### config.mk
export PLATFORM = ihp-sg13g2
export DESIGN_NAME = tri_fetch_unit
export DESIGN_NICKNAME = d
export VERILOG_FILES = /design/src/rtl/tri_pkg.sv /design/src/rtl/fetch_fifo.sv /design/src/rtl/tri_fetch_unit.sv
export SDC_FILE = /design/constraint.sdc
export NUM_CORES = 1
export LEC_CHECK = 0
export ABC_AREA = 1
export ABC_CLOCK_PERIOD_IN_PS = 7500
export BUFFER_PORTS_ARGS = -buffer_cell sg13g2_buf_1
export CAP_MARGIN = 20
export CELL_PAD_IN_SITES_DETAIL_PLACEMENT = 1
export CELL_PAD_IN_SITES_GLOBAL_PLACEMENT = 1
export CORE_MARGIN = 20
export CORE_UTILIZATION = 50
export DETAILED_ROUTE_END_ITERATION = 16
export PLACE_DENSITY_LB_ADDON = 0.1
export SLEW_MARGIN = 10
export SYNTH_ARGS = -nofsm -noshare
export SYNTH_HDL_FRONTEND = slang
export SYNTH_SLANG_ARGS = --single-unit
### constraint.sdc
create_clock -name clk -period 7.5 [get_ports clk]
set_input_delay 1.5 -clock clk [delete_from_list [all_inputs] [get_ports clk]]
set_output_delay 1.5 -clock clk [all_outputs]
set_load 0.03 [all_outputs]
### src/rtl/tri_pkg.sv
// Shared definitions for the TRI custom instruction: opcode value, field positions, predecode helper.
// Imported by the fetch stage and by decode.
package tri_pkg;

  localparam logic [7:0] OPC_TRI = 8'hAA;

  localparam int unsigned OPC_MSB = 31;
  localparam int unsigned OPC_LSB = 24;
  localparam int unsigned RD_MSB  = 23;
  localparam int unsigned RD_LSB  = 19;
  localparam int unsigned RS1_MSB = 18;
  localparam int unsigned RS1_LSB = 14;
  localparam int unsigned RS2_MSB = 13;
  localparam int unsigned RS2_LSB = 9;
  localparam int unsigned RS3_MSB = 8;
  localparam int unsigned RS3_LSB = 4;

  // Field view of a TRI word; the low nibble is not used by the TRI format.
  typedef struct packed {
    logic [7:0] opcode;
    logic [4:0] rd;
    logic [4:0] rs1;
    logic [4:0] rs2;
    logic [4:0] rs3;
    logic [3:0] rsvd;
  } tri_instr_t;

  function automatic logic is_tri(input logic [31:0] word);
    return word[OPC_MSB:OPC_LSB] == OPC_TRI;
  endfunction

endpackage

### src/rtl/fetch_fifo.sv
// Registered prefetch FIFO with synchronous flush; head is read straight from storage (no bypass).
// Depth must be a power of two so the pointers wrap naturally.
module fetch_fifo #(
  parameter int unsigned Width = 36,
  parameter int unsigned Depth = 4,
  localparam int unsigned PtrW = $clog2(Depth),
  localparam int unsigned CntW = PtrW + 1
) (
  input  logic             clk,
  input  logic             rst,
  input  logic             flush,
  input  logic             push,
  input  logic [Width-1:0] push_data,
  input  logic             pop,
  output logic [Width-1:0] head,
  output logic [CntW-1:0]  count,
  output logic             full,
  output logic             empty
);

  logic [Width-1:0] mem_q [Depth];
  logic [PtrW-1:0]  wptr_q, rptr_q;
  logic [CntW-1:0]  count_q;

  always_ff @(posedge clk or posedge rst) begin
    if (rst) begin
      wptr_q  <= '0;
      rptr_q  <= '0;
      count_q <= '0;
      // Cleared so the head reads as zero straight out of reset.
      for (int i = 0; i < Depth; i++) begin
        mem_q[i] <= '0;
      end
    end else if (flush) begin
      wptr_q  <= '0;
      rptr_q  <= '0;
      count_q <= '0;
    end else begin
      if (push) begin
        mem_q[wptr_q] <= push_data;
        wptr_q        <= wptr_q + 1'b1;
      end
      if (pop) begin
        rptr_q <= rptr_q + 1'b1;
      end
      unique case ({push, pop})
        2'b10:   count_q <= count_q + 1'b1;
        2'b01:   count_q <= count_q - 1'b1;
        default: count_q <= count_q;
      endcase
    end
  end

  assign head  = mem_q[rptr_q];
  assign count = count_q;
  assign full  = (count_q == CntW'(Depth));
  assign empty = (count_q == '0);

  assert property (@(posedge clk) disable iff (rst) !(pop && empty));

endmodule

### src/rtl/tri_fetch_unit.sv
// Instruction fetch stage: credit-limited issue to a synchronous IMEM, prefetch FIFO of {word, pc},
// valid/ready delivery to decode with TRI predecode, redirect (flush + refetch) and halt.
module tri_fetch_unit
  import tri_pkg::*;
#(
  parameter int unsigned IMEM_DEPTH = 16,
  parameter int unsigned ADDR_W     = 4,
  parameter int unsigned FIFO_DEPTH = 4
) (
  input  logic              clk,
  input  logic              rst,
  output logic              imem_en,
  output logic [ADDR_W-1:0] imem_addr,
  input  logic [31:0]       imem_rdata,
  output logic              out_valid,
  input  logic              out_ready,
  output logic [31:0]       out_instr,
  output logic [ADDR_W-1:0] out_pc,
  output logic              out_is_tri,
  input  logic              redirect_valid,
  input  logic [ADDR_W-1:0] redirect_pc,
  input  logic              halt,
  output logic              idle
);

  localparam int unsigned CntW   = $clog2(FIFO_DEPTH) + 1;
  localparam int unsigned EntryW = 32 + ADDR_W;

  logic [ADDR_W-1:0] pc_q, pc_d, pc_inc;
  logic [ADDR_W-1:0] issued_pc_q;
  logic              in_flight_q;

  logic              issue, push, pop, squash;
  logic [CntW:0]     credits_used;
  logic              has_credit;

  logic [EntryW-1:0] fifo_head;
  logic [CntW-1:0]   fifo_count;
  logic              fifo_full, fifo_empty;

  // Occupancy plus the outstanding response must stay below depth, so a push always finds room.
  always_comb begin
    credits_used = {1'b0, fifo_count} + {{CntW{1'b0}}, in_flight_q};
    has_credit   = credits_used < (CntW + 1)'(FIFO_DEPTH);
    issue        = !rst && !halt && !redirect_valid && has_credit;
  end

  always_comb begin
    pc_inc = (pc_q == ADDR_W'(IMEM_DEPTH - 1)) ? '0 : pc_q + 1'b1;
    pc_d   = pc_q;
    if (redirect_valid) begin
      pc_d = redirect_pc;
    end else if (issue) begin
      pc_d = pc_inc;
    end
  end

  // A response landing in a redirect cycle belongs to the old stream and is dropped.
  always_comb begin
    squash = in_flight_q && redirect_valid;
    push   = in_flight_q && !squash;
    pop    = out_valid && out_ready;
  end

  always_ff @(posedge clk or posedge rst) begin
    if (rst) begin
      pc_q        <= '0;
      issued_pc_q <= '0;
      in_flight_q <= 1'b0;
    end else begin
      pc_q        <= pc_d;
      in_flight_q <= issue;
      if (issue) begin
        issued_pc_q <= pc_q;
      end
    end
  end

  fetch_fifo #(
    .Width (EntryW),
    .Depth (FIFO_DEPTH)
  ) u_fetch_fifo (
    .clk       (clk),
    .rst       (rst),
    .flush     (redirect_valid),
    .push      (push),
    .push_data ({imem_rdata, issued_pc_q}),
    .pop       (pop),
    .head      (fifo_head),
    .count     (fifo_count),
    .full      (fifo_full),
    .empty     (fifo_empty)
  );

  always_comb begin
    imem_en    = issue;
    imem_addr  = pc_q;
    out_valid  = !fifo_empty && !redirect_valid;
    out_instr  = fifo_head[EntryW-1:ADDR_W];
    out_pc     = fifo_head[ADDR_W-1:0];
    out_is_tri = is_tri(out_instr);
    idle       = !in_flight_q && fifo_empty;
  end

  assert property (@(posedge clk) disable iff (rst) !(push && fifo_full));

endmodule

### ihp-sg13g2_excerpts/config.mk
# Some lines of ihp-sg13g2/config.mk
# The design's config.mk overrides what is set with ?=.
export DONT_USE_CELLS += \
sg13g2_lgcp_1 \
sg13g2_sighold \
sg13g2_slgcp_1 \
sg13g2_dfrbp_2
export MIN_ROUTING_LAYER    ?= Metal2
export MAX_ROUTING_LAYER    ?= Metal5
### ihp-sg13g2_excerpts/tech.lef
# Some lines of ihp-sg13g2/lef/sg13g2_tech.lef
LAYER Metal2
  TYPE ROUTING ;
  DIRECTION VERTICAL ;
  PITCH 0.48 ;
  WIDTH 0.20 ;
END Metal2
LAYER Metal3
  TYPE ROUTING ;
  DIRECTION HORIZONTAL ;
  PITCH 0.42 ;
  WIDTH 0.20 ;
END Metal3
LAYER Metal4
  TYPE ROUTING ;
  DIRECTION VERTICAL ;
  PITCH 0.48 ;
  WIDTH 0.20 ;
END Metal4
LAYER Metal5
  TYPE ROUTING ;
  DIRECTION HORIZONTAL ;
  PITCH 0.42 ;
  WIDTH 0.20 ;
END Metal5
# Some lines of ihp-sg13g2/lef/sg13g2_stdcell.lef
SITE CoreSite
  CLASS CORE ;
  SIZE 0.48 BY 3.78 ;
END CoreSite
### ihp-sg13g2_excerpts/setRC.tcl
# Some lines of ihp-sg13g2/setRC.tcl
# kohm/um and pF/um, for estimates until the routed wires are extracted.
set_layer_rc -layer Metal2 -resistance 2.53519E-03 -capacitance 1.69121E-04
set_layer_rc -layer Metal3 -resistance 1.54329E-03 -capacitance 1.82832E-04
set_layer_rc -layer Metal4 -resistance 6.31424E-04 -capacitance 1.66454E-04
set_layer_rc -layer Metal5 -resistance 6.84051E-04 -capacitance 8.57431E-05
set_wire_rc -signal -resistance 2.07259E-03 -capacitance 1.73072E-04
set_wire_rc -clock -resistance 2.48603E-03 -capacitance 1.44812E-04
### ihp-sg13g2_excerpts/cells.lib
/* An excerpt, not the whole library; the values are those that the flow read. It holds, for a
   selection of cell families, the type with the most instances after synthesis (run 1). Some cells
   of the worst setup path after synthesis (run 1) are included. Some of that path's arcs have their
   delay table, in full. Further tables are examples, with their first few index points only. Other
   cells, attributes and tables are omitted. */
/* ihp-sg13g2/lib/sg13g2_stdcell_typ_1p20V_25C.lib */
library (sg13g2_stdcell_typ_1p20V_25C) {
  delay_model : table_lookup;
  capacitive_load_unit (1,pf);
  leakage_power_unit : "1pW";
  time_unit : "1ns";
  voltage_unit : "1V";
  nom_temperature : 25;
  nom_voltage : 1.2;
  operating_conditions (sg13g2_stdcell_typ_1p20V_25C) {
    process : 1;
    temperature : 25;
    voltage : 1.2;
  }
  power_lut_template (POWER_7x7ds1) {
    variable_1 : input_transition_time;
    variable_2 : total_output_net_capacitance;
  }
  lu_table_template (TIMING_DELAY_7x7ds1) {
    variable_1 : input_net_transition;
    variable_2 : total_output_net_capacitance;
  }
  power_lut_template (passive_POWER_7x1ds1) {
    variable_1 : input_transition_time;
  }
  cell (sg13g2_a21oi_1) {
    area : 9.072;
    cell_leakage_power : 114.477;
    pin (Y) {
      direction : "output";
      function : "!((A1*A2)+B1)";
    }
    pin (A1) {
      direction : "input";
      capacitance : 0.00301392;
    }
    pin (A2) {
      direction : "input";
      capacitance : 0.00304949;
    }
    pin (B1) {
      direction : "input";
      capacitance : 0.00287829;
    }
  }
  cell (sg13g2_buf_16) {
    area : 45.36;
    pin (X) {
      direction : "output";
      function : "A";
      timing () {
        related_pin : "A";
        timing_sense : positive_unate;
        timing_type : combinational;
        cell_fall (TIMING_DELAY_7x7ds1) {
          index_1 ("0.0186, 0.0966, 0.174, 0.3294, 0.6408, 1.263, 2.5074");
          index_2 ("0.001, 0.3744, 0.624, 1.0368, 1.728, 2.88, 4.8");
          values ( \
            "0.0631229, 0.12956, 0.165312, 0.223308, 0.320019, 0.480939, 0.749005", \
            "0.100157, 0.167888, 0.203552, 0.261638, 0.358405, 0.519348, 0.78702", \
            "0.124746, 0.194519, 0.230303, 0.288416, 0.385101, 0.546034, 0.813954", \
            "0.160312, 0.234926, 0.270804, 0.328902, 0.425571, 0.586231, 0.854067", \
            "0.208986, 0.292811, 0.329244, 0.386726, 0.482565, 0.643289, 0.910704", \
            "0.26891, 0.367907, 0.406347, 0.464199, 0.560185, 0.719694, 0.985989", \
            "0.346639, 0.465055, 0.50836, 0.569306, 0.66554, 0.826143, 1.0922" \
          );
        }
      }
    }
    pin (A) {
      direction : "input";
      capacitance : 0.0170499;
    }
  }
  cell (sg13g2_dfrbpq_1) {
    area : 48.9888;
    cell_leakage_power : 510.516;
    pin (Q) {
      direction : "output";
      function : "IQ";
    }
    pin (CLK) {
      direction : "input";
      capacitance : 0.00276968;
      internal_power () {
        rise_power (passive_POWER_7x1ds1) {
          index_1 ("0.0186, 0.0966, 0.174");
          values ( \
            "0.0110468, 0.0106605, 0.0106869" \
          );
        }
      }
    }
    pin (D) {
      direction : "input";
      capacitance : 0.00141962;
    }
    pin (RESET_B) {
      direction : "input";
      capacitance : 0.00508666;
    }
    ff (IQ,IQN) {
      clear : "RESET_B'";
      clocked_on : "CLK";
      next_state : "D";
    }
  }
  cell (sg13g2_nand2_1) {
    area : 7.2576;
    cell_leakage_power : 81.2456;
    pin (Y) {
      direction : "output";
      function : "!(A*B)";
      internal_power () {
        related_pin : "B";
        rise_power (POWER_7x7ds1) {
          index_1 ("0.0186, 0.0966");
          index_2 ("0.001, 0.0234, 0.039");
          values ( \
            "0.00191815, 0.00206323, 0.00203896", \
            "0.00176814, 0.00192937, 0.00193448" \
          );
        }
      }
    }
    pin (A) {
      direction : "input";
      capacitance : 0.00288593;
    }
    pin (B) {
      direction : "input";
      capacitance : 0.00297812;
    }
  }
  cell (sg13g2_nand3_1) {
    area : 9.072;
    pin (Y) {
      direction : "output";
      function : "!(A*B*C)";
      timing () {
        related_pin : "C";
        timing_sense : negative_unate;
        timing_type : combinational;
        cell_fall (TIMING_DELAY_7x7ds1) {
          index_1 ("0.0186, 0.0966, 0.174, 0.3294, 0.6408, 1.263, 2.5074");
          index_2 ("0.001, 0.0234, 0.039, 0.0648, 0.108, 0.18, 0.3");
          values ( \
            "0.0571511, 0.192513, 0.285443, 0.439264, 0.696317, 1.12471, 1.839", \
            "0.0828929, 0.223763, 0.317191, 0.471129, 0.728545, 1.15743, 1.87152", \
            "0.099889, 0.250183, 0.344842, 0.499122, 0.756678, 1.18554, 1.8998", \
            "0.123249, 0.295429, 0.395541, 0.55316, 0.811579, 1.24064, 1.95658", \
            "0.153729, 0.37037, 0.482429, 0.65214, 0.919915, 1.35218, 2.06685", \
            "0.191117, 0.4857, 0.621321, 0.817591, 1.11162, 1.56554, 2.29138", \
            "0.248953, 0.650458, 0.832689, 1.07665, 1.42319, 1.93123, 2.70611" \
          );
        }
      }
    }
    pin (A) {
      direction : "input";
      capacitance : 0.00287977;
    }
    pin (B) {
      direction : "input";
      capacitance : 0.00300949;
    }
    pin (C) {
      direction : "input";
      capacitance : 0.00297917;
    }
  }
  cell (sg13g2_o21ai_1) {
    area : 9.072;
    cell_leakage_power : 126.64;
    pin (Y) {
      direction : "output";
      function : "!((A1+A2)*B1)";
    }
    pin (A1) {
      direction : "input";
      capacitance : 0.00337155;
    }
    pin (A2) {
      direction : "input";
      capacitance : 0.0033406;
    }
    pin (B1) {
      direction : "input";
      capacitance : 0.00320963;
    }
  }
}
### Cells and area after synthesis (run 1), for the excerpt's cell types

Cells by type
* nand2_1: number 231, area 1676.5 µm²
* dfrbpq_1: number 160, area 7838.2 µm²
* o21ai_1: number 158, area 1433.4 µm²
* a21oi_1: number 77, area 698.5 µm²
* nand3_1: number 13, area 117.9 µm²
* buf_16: number 1, area 45.4 µm²
* types not in the excerpt (18): number 170, area 1729.7 µm²
* total: number 810, area 13539.6 µm²

### Cell delays on the worst setup path before layout (run 1)

Ideal clock, no wire load.

* path kind: input -> output
* arrival at the input port: 1.5000 ns

Arc by arc
* buf_16: arc A to X, transitions fall to fall, input transition 0.0000 ns, load 0.0691 pF, cell delay 0.0664 ns, arrival at the output 1.5664 ns
* inv_16: arc A to Y, transitions fall to rise, input transition 0.0282 ns, load 0.0279 pF, cell delay 0.0260 ns, arrival at the output 1.5924 ns
* nand3_1: arc C to Y, transitions rise to fall, input transition 0.0180 ns, load 0.0055 pF, cell delay 0.0839 ns, arrival at the output 1.6763 ns
* nor2_2: arc B to Y, transitions fall to rise, input transition 0.0725 ns, load 0.0225 pF, cell delay 0.1196 ns, arrival at the output 1.7959 ns
* buf_8: arc A to X, transitions rise to rise, input transition 0.1145 ns, load 0.0605 pF, cell delay 0.1232 ns, arrival at the output 1.9191 ns

* data arrival time: 1.9191 ns
* data required time: 6.0000 ns
* path slack: 4.0809 ns

==> impl_metrics.py, run 1 <==
metrics = {
    "run_status": {
        "outcome": "finished with violations",
        "violations": "max-fanout violations",
    },
    "drt": {
        "drcViolationCount": 0,
        "dr.pass1.iters": 4,
        "wl_mm": 27.94,
        "wl_per_cell_um": 28.22,
        "metal3WireLength_mm": 12.17,
        "dr_wl_metal4_um": 325,
        "ant_nets": 0,
        "wl_metal2_mm": 15.44,
        "drtIter0Drc": 268,
        "vias": 6259,
        "routed_via_density": 6.322,
    },
    "cts": {
        "h-tree-depth": 5,
        "cts_root_buffer": "buf_8",
        "cts_tree": "built",
        "clock_sinks": 160,
        "ctsResizeCount": 0,
        "numCtsBuffers": 49,
        "clk_pin_slew_ps": 20,
        "post-cts-setup-buffer-count": 0,
        "clock_tree.buffer_depth": 3,
        "postCtsHoldBufs": 0,
        "clk_latency_ps": 370,
    },
    "critical_path": {
        "reg2reg_to": "u_fetch_fifo.mem_q[122]$_DFFE_PP0P_",
        "rr_worst_depth": 9,
        "startpoint_type": "primary input",
        "cpPeakStageDelay_ps": 200,
        "cp-end-kind": "output port",
        "cp_cell_sequence": "buf_1 -> buf_1 -> a21oi_1 -> buf_1",
        "crit_type": "primary input to output port",
        "critPathTopFamily": "buffers and inverters",
        "critPathLaunch": "redirect_valid",
        "crit_required_ps": 6000,
        "path_common_cell": "buf_1",
        "arrival_ps": 2180,
        "path_max_fanout": 8,
        "cp_num_cells": 4,
        "path_buf_inv": 3,
        "reg2reg_slack_ps": 5850,
        "crit_path_top_delay_cell": "buf_1",
        "reg2reg_from": "in_flight_q$_DFF_PP0_",
        "crit_end": "out_valid",
    },
    "power": {
        "combinationalPowerShare_pct": 19.9,
        "powerDensity_nw_per_um2": 180.3,
        "internal_power_mw": 2.091,
        "ir_drop_mv": 4.474,
        "clockPowerShare_pct": 32.3,
        "switching_share_pct": 25.72,
        "p_sw_uw": 724.3,
        "total_power_mw": 2.816,
        "pwr-share-seq_pct": 47.8,
        "p_leak_nw": 651.7,
    },
    "logic_synthesis": {
        "ys_warn_count": 1,
        "synth_compound_area_share_pct": 18.39,
        "syn_nets": 851,
        "synth_top_area_share_pct": 57.89,
        "muxShareOfSynthArea_pct": 0,
        "synth-simple-area-share_pct": 15.08,
        "synth_comb_area_leader": "compound AO/OA/AOI/OAI gates",
        "synth-seq-cells": 160,
        "synth_top_area_cell": "dfrbpq_1",
        "syn_area_um2": 13540,
        "yosysSeqAreaShare_pct": 57.89,
        "yosys-top-cells-area": "dfrbpq_1 (58%), nand2_1 (12%), o21ai_1 (11%), a21oi_1 (5.2%), buf_4 (3.6%)",
        "synth_xor_xnor_area_share_pct": 0.4288,
        "yosysUniqueCellTypes": 24,
        "syn_avg_cell_area_um2": 16.72,
        "synth_cells": 810,
    },
    "run": {
        "maxCapViolCount": 0,
    },
    "sta": {
        "relSlewSlack_pct": 88.68,
        "worst_slew_pin_slew_ps": 283.9,
        "drv_fanout": 1,
        "setup_tns_ps": 0,
        "drv_slew": 0,
        "period_minus_slack_ps": 3677,
        "finalSetupViolations": 0,
        "period_share_pct": 49.03,
        "skew_ps": 4.732,
        "finalHoldViolCount": 0,
        "setup_ws_ps": 3823,
        "rsz0062_at_grt": "no",
        "fmax_mhz": 272.0,
    },
    "floorplan": {
        "die-area_um2": 41850,
        "start_util_pct": 51.96,
        "num_rows": 42,
        "fp.dieH_um": 204.6,
        "ioPinCount": 85,
        "taps": 0,
        "die_x_um": 204.6,
        "core_area_um2": 26060,
    },
    "placement": {
        "dp_hpwl_mm": 20.74,
        "place_area_um2": 14110,
        "place.gp.congestion": 0.5254,
        "post-place-ws_ps": 3823,
        "io_buffers": 84,
    },
    "final_layout": {
        "design_area_um2": 15620,
        "final_common_cell": "nand2_1",
        "fillers": 1695,
        "drive_gt1_share_pct": 6.465,
        "num_antenna_cells": 0,
        "final_nets": 1033,
        "area_growth_pct": 15.34,
        "layout_common_cells": "nand2_1 (231), buf_1 (188), dfrbpq_1 (160), o21ai_1 (158), a21oi_1 (77)",
    },
    "grt": {
        "grt_pass1_vias": 6682,
        "grt_pass1_wl_mm": 44.61,
        "gr-total-overflow": 0,
        "grt_usage_pct": 9.036,
        "grt_max_degree": 17,
        "antenna_found_initial": 0,
    },
    "hold_path": {
        "worstHoldPathType": "flip-flop to flip-flop",
    },
}
sequential cells by signal, summed over array words and instances (netlist names):
| name | count |
|---|---|
| imem_addr | 4 |
| issued_pc_q | 4 |
| u_fetch_fifo.wptr_q | 2 |
| in_flight_q | 1 |
| u_fetch_fifo.rptr_q | 2 |
| u_fetch_fifo.count | 3 |
| u_fetch_fifo.mem_q | 144 |
metal layers:
layer	part of all wire, %	vias up	GRT usage [%]
Metal5	0	-	0
Metal4	1.2	0	0
Metal3	44	72	14.16
Metal2	55	2988	22.97
Metal1	-	3199	-
cell families (layout without fill, tap and decap cells):
group	after synthesis	after routing
XOR/XNOR	4	4
AND/OR/NAND/NOR	271	271
flip-flops	160	160
AO/OA/AOI/OAI	268	268
buffers and inverters	107	287
Yosys cell counts:
master and number:
nand2_1 231, dfrbpq_1 160, o21ai_1 158, a21oi_1 77, inv_1 44, buf_4 34, a22oi_1 33, nor2_1 14
nand3_1 13, buf_1 11, buf_2 6, buf_8 5, nand2_2 5, inv_2 4, nor2_2 3, xnor2_1 3
nand4_1 2, buf_16 1, inv_16 1, inv_8 1, nand2b_2 1, nand3b_1 1, nor2b_1 1, xor2_1 1
worst min path at each step:
stage | start | endpoint | cells past startpoint
2_1_floorplan | u_fetch_fifo.mem_q[65]$_DFFE_PP0P_ | u_fetch_fifo.mem_q[65]$_DFFE_PP0P_ | 2
3_3_place_gp | u_fetch_fifo.mem_q[128]$_DFFE_PP0P_ | u_fetch_fifo.mem_q[128]$_DFFE_PP0P_ | 2
3_5_place_dp | u_fetch_fifo.mem_q[23]$_DFFE_PP0P_ | u_fetch_fifo.mem_q[23]$_DFFE_PP0P_ | 2
4_1_cts | u_fetch_fifo.mem_q[23]$_DFFE_PP0P_ | u_fetch_fifo.mem_q[23]$_DFFE_PP0P_ | 2
6_report | u_fetch_fifo.mem_q[45]$_DFFE_PP0P_ | u_fetch_fifo.mem_q[45]$_DFFE_PP0P_ | 2
5_1_grt | u_fetch_fifo.mem_q[93]$_DFFE_PP0P_ | u_fetch_fifo.mem_q[93]$_DFFE_PP0P_ | 2
worst reg2reg max path, stage by stage, from the launching register on:
cell	delay [ps]
dfrbpq_1	230
inv_2	100
nor2_2	90
nand3_1	190
buf_1	170
buf_1	170
buf_1	150
buf_1	140
buf_1	160
o21ai_1	110
cell type report:
cell class              instances  area, um2  area share [%]
clock buffers                  49       1504           9.631
multi-input cells             543       4590           29.39
inverters                      50      321.1           2.056
flip-flops and latches        160       7838           50.19
repair buffers                188       1364           8.736
stage by stage:
step / util [%] / cells / hold slack, ps
CTS: 59.93 / 990 / 290.1
finish: 59.93 / 990 / 286.6
global placement: 54.16 / 941 / 277.2
global route: 59.93 / 990 / 301.8
detailed placement: 54.16 / 941 / 281.6
floorplan: - / 810 / 267.5
power by group through the flow:
stage	Sequential (mW)	Combinational, mW	Clock [mW]
after floorplan	1.35	0.395	0
after global placement	1.35	0.550	0
after detailed placement	1.35	0.567	0
after CTS	1.35	0.572	0.916
after global routing	1.35	0.623	0.953
final	1.35	0.561	0.910
Power figures use the tool's default switching activity.
==> run 2, diff against run 1 <==
--- a/config.mk
+++ b/config.mk
@@ -5,8 +5,8 @@
 export SDC_FILE = /design/constraint.sdc
 export NUM_CORES = 1
 export LEC_CHECK = 0
-export ABC_AREA = 1
-export ABC_CLOCK_PERIOD_IN_PS = 7500
+export ABC_AREA = 0
+export ABC_CLOCK_PERIOD_IN_PS = 3700
 export BUFFER_PORTS_ARGS = -buffer_cell sg13g2_buf_1
 export CAP_MARGIN = 20
 export CELL_PAD_IN_SITES_DETAIL_PLACEMENT = 1
==> constraint.sdc (replaced) <==
create_clock -name clk -period 3.7 [get_ports clk]
set_input_delay 0.74 -clock clk [delete_from_list [all_inputs] [get_ports clk]]
set_output_delay 0.74 -clock clk [all_outputs]
set_load 0.03 [all_outputs]
==> run 2 against run 1 <==
The flow still finishes with violations (max-fanout violations). Clock power up 100%. First-iteration DRC count down 40%. Worst setup slack worse by 2900 ps. Power up 79%. Sequential share of layout area up 1.7 points. Non-clock buffer count down 44. Clock skew up 1.3 ps. Cell count down 39%. Global-route usage down 1.6 points. Synthesized area down 3.0%. Die area down 2.4%. Final area down 3.3%. Critical endpoint is now out_instr[18].
==> impl_metrics.py, run 2 <==
metrics = {
    "run_status": {
        "outcome": "finished with violations",
        "violations": "max-fanout violations",
    },
    "final_layout": {
        "final_common_cell": "dfrbpq_1",
        "largest_register_ffs": 144,
        "final_core_util_pct": 58.82,
        "drive_gt1_share_pct": 9.539,
        "num_antenna_cells": 0,
        "layout_common_cells": "dfrbpq_1 (160), mux2_1 (145), buf_1 (144), mux4_1 (36), buf_8 (33)",
        "final_nets": 651,
        "area_growth_pct": 15.05,
        "registers.top_by_ff_count": "u_fetch_fifo.mem_q",
    },
    "critical_path": {
        "crit_path_top_delay_cell": "buf_1",
        "cp-end-kind": "output port",
        "arrival_ps": 2000,
        "cp_cell_sequence": "buf_1 -> buf_1 -> mux4_1 -> buf_1",
        "crit_required_ps": 2960,
        "path_common_cell": "buf_1",
        "startpoint_type": "flip-flop",
        "path_buf_inv": 3,
        "crit_type": "flip-flop to output port",
        "reg2reg_from": "in_flight_q$_DFF_PP0_",
        "path_max_fanout": 8,
        "rr_worst_depth": 6,
        "cp_num_cells": 4,
        "cpPeakStageDelay_ps": 420,
        "critPathTopFamily": "buffers and inverters",
        "critPathLaunch": "u_fetch_fifo.rptr_q[0]$_DFFE_PP0P_",
    },
    "placement": {
        "place.gp.congestion": 0.5313,
        "post-place-ws_ps": 1249,
        "dp_hpwl_mm": 16.19,
        "io_buffers": 84,
    },
    "cts": {
        "postCtsHoldBufs": 0,
        "clock_sinks": 160,
        "cts_root_buffer": "buf_8",
        "ctsResizeCount": 0,
        "numCtsBuffers": 49,
        "post-cts-setup-buffer-count": 0,
        "clk_latency_ps": 370,
        "clk_pin_slew_ps": 20,
        "clock_tree.buffer_depth": 3,
        "h-tree-depth": 5,
        "cts_tree": "built",
    },
    "grt": {
        "gr-total-overflow": 0,
        "grt_max_degree": 17,
        "antenna_found_initial": 0,
        "grt_usage_pct": 7.476,
        "grt_pass1_wl_mm": 35.72,
        "grt_pass1_vias": 4910,
    },
    "run": {
        "maxCapViolCount": 0,
    },
    "logic_synthesis": {
        "synth_xor_xnor_area_share_pct": 0.8843,
        "syn_nets": 486,
        "synth_top_area_cell": "dfrbpq_1",
        "synth_most_common_cell": "dfrbpq_1",
        "muxShareOfSynthArea_pct": 30.48,
        "ys.flop_type": "dfrbpq_1",
        "yosysUniqueCellTypes": 32,
        "synth-simple-area-share_pct": 3.137,
        "yosysSeqAreaShare_pct": 59.69,
        "ys_warn_count": 1,
        "synth-seq-cells": 160,
        "synth_common_cells": "dfrbpq_1 (160), mux2_1 (145), mux4_1 (36)",
        "yosys-top-cells-area": "dfrbpq_1 (60%), mux2_1 (20%), mux4_1 (10%), buf_8 (3.1%), o21ai_1 (0.69%)",
        "syn_avg_cell_area_um2": 29.51,
        "syn_area_um2": 13130,
        "synth_comb_area_leader": "multiplexers",
        "synth_cells": 445,
        "synth_compound_area_share_pct": 1.132,
        "synth_top_area_share_pct": 59.69,
    },
    "power": {
        "switching_share_pct": 17.97,
        "powerDensity_nw_per_um2": 333.7,
        "pwr-share-seq_pct": 53.0,
        "combinationalPowerShare_pct": 10.7,
        "p_leak_nw": 725.1,
        "internal_power_mw": 4.135,
        "clockPowerShare_pct": 36.4,
        "p_sw_uw": 905.9,
        "ir_drop_mv": 3.126,
    },
    "drt": {
        "drtIter0Drc": 160,
        "routed_via_density": 6.918,
        "vias": 4206,
        "wl_mm": 22.49,
        "metal3WireLength_mm": 10.44,
        "wl_metal2_mm": 11.99,
        "drcViolationCount": 0,
        "ant_nets": 0,
        "wl_per_cell_um": 36.98,
        "dr_wl_metal4_um": 64,
        "dr.pass1.iters": 4,
    },
    "floorplan": {
        "ioPinCount": 85,
        "die_x_um": 202.1,
        "num_rows": 42,
        "taps": 0,
        "die-area_um2": 40830,
        "core_area_um2": 25680,
        "start_util_pct": 51.13,
        "fp.dieH_um": 202.1,
    },
    "sta": {
        "drv_fanout": 1,
        "setup_ws_ps": 965.0,
        "setup_tns_ps": 0,
        "fmax_mhz": 365.6,
        "drv_slew": 0,
        "period_share_pct": 73.92,
        "finalSetupViolations": 0,
        "skew_ps": 6.028,
        "rsz0062_at_grt": "no",
        "relSlewSlack_pct": 79.72,
        "finalHoldViolCount": 0,
        "period_minus_slack_ps": 2735,
        "worst_slew_pin_slew_ps": 508.5,
        "whs_ps": 315.3,
    },
    "hold_path": {
        "min_path_cells": 1,
        "hp-start": "u_fetch_fifo.mem_q[123]$_DFFE_PP0P_",
        "worstHoldPathType": "flip-flop to flip-flop",
    },
}
## run 2: cell types whose count changed after synthesis, sizes merged, moves of 9 or more
cell and delta:
o21ai -148, nand3 -9, inv -44, buf -27, a21oi -73, mux4 +36
a22oi -31, nand2 -225, mux2 +145
## run 2: layout make-up
class | instances | area (um2)
fillers | 1402 | 10570
flip-flops and latches | 160 | 7838
multi-input cells | 249 | 4679
clock buffers | 49 | 1504
repair buffers | 144 | 1045
inverters | 6 | 39.92
## run 2: cell families (layout without fill, tap and decap cells)
family / Yosys count / after routing
AND/OR/NAND/NOR: 44 / 44
AO/OA/AOI/OAI: 16 / 16
multiplexers: 181 / 181
XOR/XNOR: 8 / 8
flip-flops: 160 / 160
buffers and inverters: 36 / 199
## run 2: final timing paths
kind,slack (ps),endpoint
worst max-delay path,960,out_instr[18]
worst min-delay path,320,u_fetch_fifo.mem_q[123]$_DFFE_PP0P_
worst max register to register,1950,u_fetch_fifo.mem_q[129]$_DFFE_PP0P_
worst min register to register,320,u_fetch_fifo.mem_q[123]$_DFFE_PP0P_
max in group asynchronous,1910,u_fetch_fifo.mem_q[60]$_DFFE_PP0P_
min in group asynchronous,950,issued_pc_q[0]$_DFFE_PP0P_
## run 2: routing by layer
layer   GRT usage (%)  up-vias  part of all wire, %
Metal1              -     2148                    -
Metal2          18.19     2053                   53
Metal4              0        0                 0.28
Metal5              0        -                    0
Metal3          12.34        5                   46
## run 2: power by group through the flow
stage | clock (mW) | combinational (mW) | sequential [mW]
after global placement | 0 | 0.538 | 2.68
after CTS | 1.86 | 0.550 | 2.67
after detailed placement | 0 | 0.545 | 2.69
after global routing | 1.93 | 0.580 | 2.69
final | 1.83 | 0.538 | 2.67
after floorplan | 0 | 0.411 | 2.68
## run 2: per-stage QoR
step	total power [mW]	std cells	cell area, um2
floorplan	3.088	445	13130
global placement	3.222	559	13600
detailed placement	3.235	559	13600
CTS	5.078	608	15110
global route	5.200	608	15110
finish	5.042	608	15110
==> run 3, diff against run 2 <==
--- a/config.mk
+++ b/config.mk
@@ -5,14 +5,14 @@
 export SDC_FILE = /design/constraint.sdc
 export NUM_CORES = 1
 export LEC_CHECK = 0
-export ABC_AREA = 0
-export ABC_CLOCK_PERIOD_IN_PS = 3700
+export ABC_AREA = 1
+export ABC_CLOCK_PERIOD_IN_PS = 2800
 export BUFFER_PORTS_ARGS = -buffer_cell sg13g2_buf_1
 export CAP_MARGIN = 20
 export CELL_PAD_IN_SITES_DETAIL_PLACEMENT = 1
 export CELL_PAD_IN_SITES_GLOBAL_PLACEMENT = 1
 export CORE_MARGIN = 20
-export CORE_UTILIZATION = 50
+export CORE_UTILIZATION = 47
 export DETAILED_ROUTE_END_ITERATION = 16
 export PLACE_DENSITY_LB_ADDON = 0.1
 export SLEW_MARGIN = 10
==> constraint.sdc (replaced) <==
create_clock -name clk -period 2.8 [get_ports clk]
set_input_delay 0.56 -clock clk [delete_from_list [all_inputs] [get_ports clk]]
set_output_delay 0.56 -clock clk [all_outputs]
set_load 0.03 [all_outputs]
==> run 3 against run 2 <==
The flow still finishes with violations (max-fanout violations). Hold slack got worse by 25 ps. Cell count is 63% higher. Worst setup slack lost 560 ps. Via count rose by 49%.
==> impl_metrics.py, run 3 (synthesis results as in run 1) <==
metrics = {
    "sta": {
        "drv_slew": 0,
        "worst_slew_pin_slew_ps": 428.0,
        "rsz0062_at_grt": "no",
        "finalHoldViolCount": 0,
        "finalSetupViolations": 0,
        "setup_tns_ps": 0,
        "skew_ps": 16.71,
        "fmax_mhz": 417.1,
        "relSlewSlack_pct": 82.93,
        "period_share_pct": 85.63,
        "drv_fanout": 1,
        "period_minus_slack_ps": 2398,
        "whs_ps": 290.2,
    },
    "cts": {
        "clk_latency_ps": 380,
        "numCtsBuffers": 49,
        "ctsResizeCount": 0,
        "clk_pin_slew_ps": 30,
        "h-tree-depth": 5,
        "clock_sinks": 160,
        "cts_root_buffer": "buf_8",
        "postCtsHoldBufs": 0,
        "post-cts-setup-buffer-count": 0,
        "clock_tree.buffer_depth": 3,
        "cts_tree": "built",
    },
    "run_status": {
        "outcome": "finished with violations",
        "violations": "max-fanout violations",
    },
    "grt": {
        "grt_pass1_vias": 6791,
        "grt_usage_pct": 8.847,
        "gr-total-overflow": 0,
        "grt_max_degree": 17,
        "antenna_found_initial": 0,
        "grt_pass1_wl_mm": 45.76,
    },
    "power": {
        "ir_drop_mv": 9.996,
        "p_leak_nw": 785.1,
        "clockPowerShare_pct": 32.5,
        "combinationalPowerShare_pct": 19.8,
        "internal_power_mw": 5.602,
        "pwr-share-seq_pct": 47.7,
        "powerDensity_nw_per_um2": 482.7,
        "switching_share_pct": 25.87,
        "p_sw_mw": 1.956,
        "total_power_mw": 7.559,
    },
    "final_layout": {
        "final_nets": 1037,
        "num_antenna_cells": 0,
        "final_common_cell": "nand2_1",
        "design_area_um2": 15660,
        "area_growth_pct": 15.65,
        "layout_common_cells": "nand2_1 (231), buf_1 (186), dfrbpq_1 (160), o21ai_1 (158), a21oi_1 (77)",
        "largest_register_ffs": 144,
        "registers.top_by_ff_count": "u_fetch_fifo.mem_q",
        "fillers": 1847,
        "drive_gt1_share_pct": 7.143,
    },
    "drt": {
        "wl_mm": 28.83,
        "vias": 6270,
        "dr.pass1.iters": 4,
        "drtIter0Drc": 256,
        "wl_per_cell_um": 29.00,
        "ant_nets": 0,
        "routed_via_density": 6.308,
        "drcViolationCount": 0,
    },
    "critical_path": {
        "path_max_fanout": 8,
        "crit_required_ps": 2240,
        "crit_type": "flip-flop to output port",
        "startpoint_type": "flip-flop",
        "cp-end-kind": "output port",
        "arrival_ps": 1840,
    },
    "hold_path": {
        "worstHoldPathType": "flip-flop to flip-flop",
    },
    "placement": {
        "dp_hpwl_mm": 21.29,
        "place.gp.congestion": 0.5492,
        "place_area_um2": 14160,
        "io_buffers": 84,
    },
    "floorplan": {
        "num_rows": 44,
        "taps": 0,
        "die_x_um": 209.7,
        "ioPinCount": 85,
        "fp.dieH_um": 209.7,
        "die-area_um2": 43990,
        "core_area_um2": 28180,
        "start_util_pct": 48.05,
    },
    "run": {
        "maxCapViolCount": 0,
    },
}
## run 3: cell count changes in the layout (fill, tap and decap cells not counted), sizes merged, moves of 4 or more
cell | previous run | this run
a21oi | 4 | 77
buf | 193 | 241
mux2 | 145 | 0
inv | 6 | 50
o21ai | 10 | 158
nor2 | 13 | 17
a22oi | 2 | 33
nand3 | 4 | 13
nand2 | 11 | 236
mux4 | 36 | 0
nor4 | 4 | 0
## run 3: worst paths after layout
path | from | slack, ps | cells after the start | endpoint
worst max-delay path | u_fetch_fifo.rptr_q[0]$_DFFE_PP0P_ | 400 | 7 | out_instr[15]
worst min-delay path | u_fetch_fifo.mem_q[62]$_DFFE_PP0P_ | 290 | 2 | u_fetch_fifo.mem_q[62]$_DFFE_PP0P_
worst max register to register | in_flight_q$_DFF_PP0_ | 1290 | 6 | u_fetch_fifo.mem_q[90]$_DFFE_PP0P_
worst min register to register | u_fetch_fifo.mem_q[62]$_DFFE_PP0P_ | 290 | 2 | u_fetch_fifo.mem_q[62]$_DFFE_PP0P_
max in group asynchronous | rst | 1480 | 5 | u_fetch_fifo.mem_q[90]$_DFFE_PP0P_
min in group asynchronous | rst | 470 | 2 | u_fetch_fifo.mem_q[37]$_DFFE_PP0P_
## run 3: worst max-delay path, stage by stage, from the launching register on
cell,delay (ps)
dfrbpq_1,280
buf_1,220
buf_1,210
buf_1,180
buf_1,200
a21oi_1,110
a22oi_1,90
buf_1,170
## run 3: power groups by stage
stage               Combinational (mW)  Sequential, mW  Clock [mW]
floorplan                         1.06            3.60           0
CTS                               1.52            3.60        2.47
global route                      1.66            3.63        2.60
global placement                  1.47            3.62           0
detailed placement                1.51            3.63           0
finish                            1.50            3.60        2.46
## run 3: stage by stage
step	util (%)	std cells	setup slack (ps)
after floorplan	-	810	644.4
after global placement	50.23	945	841.3
after detailed placement	50.23	945	782.5
after CTS	55.57	994	388.8
after global routing	55.57	994	261.8
final	55.57	994	402.5
## run 3: area by class of cell
cell class | instances | area (um2) | area share, %
Sequential cell | 160 | 7838 | 50.05
Clock buffer | 49 | 1504 | 9.605
Inverter | 50 | 323.0 | 2.062
Timing Repair Buffer | 192 | 1404 | 8.968
Multi-Input combinational cell | 543 | 4590 | 29.31
## run 3: routing by layer
metal   vias to the layer above  wire length (um)  global-route usage, %
Metal5                        -                 0                      0
Metal4                        0               385                0.01005
Metal3                       70             12850                  14.22
Metal2                     2997             15600                  22.00
Metal1                     3203                 -                      -
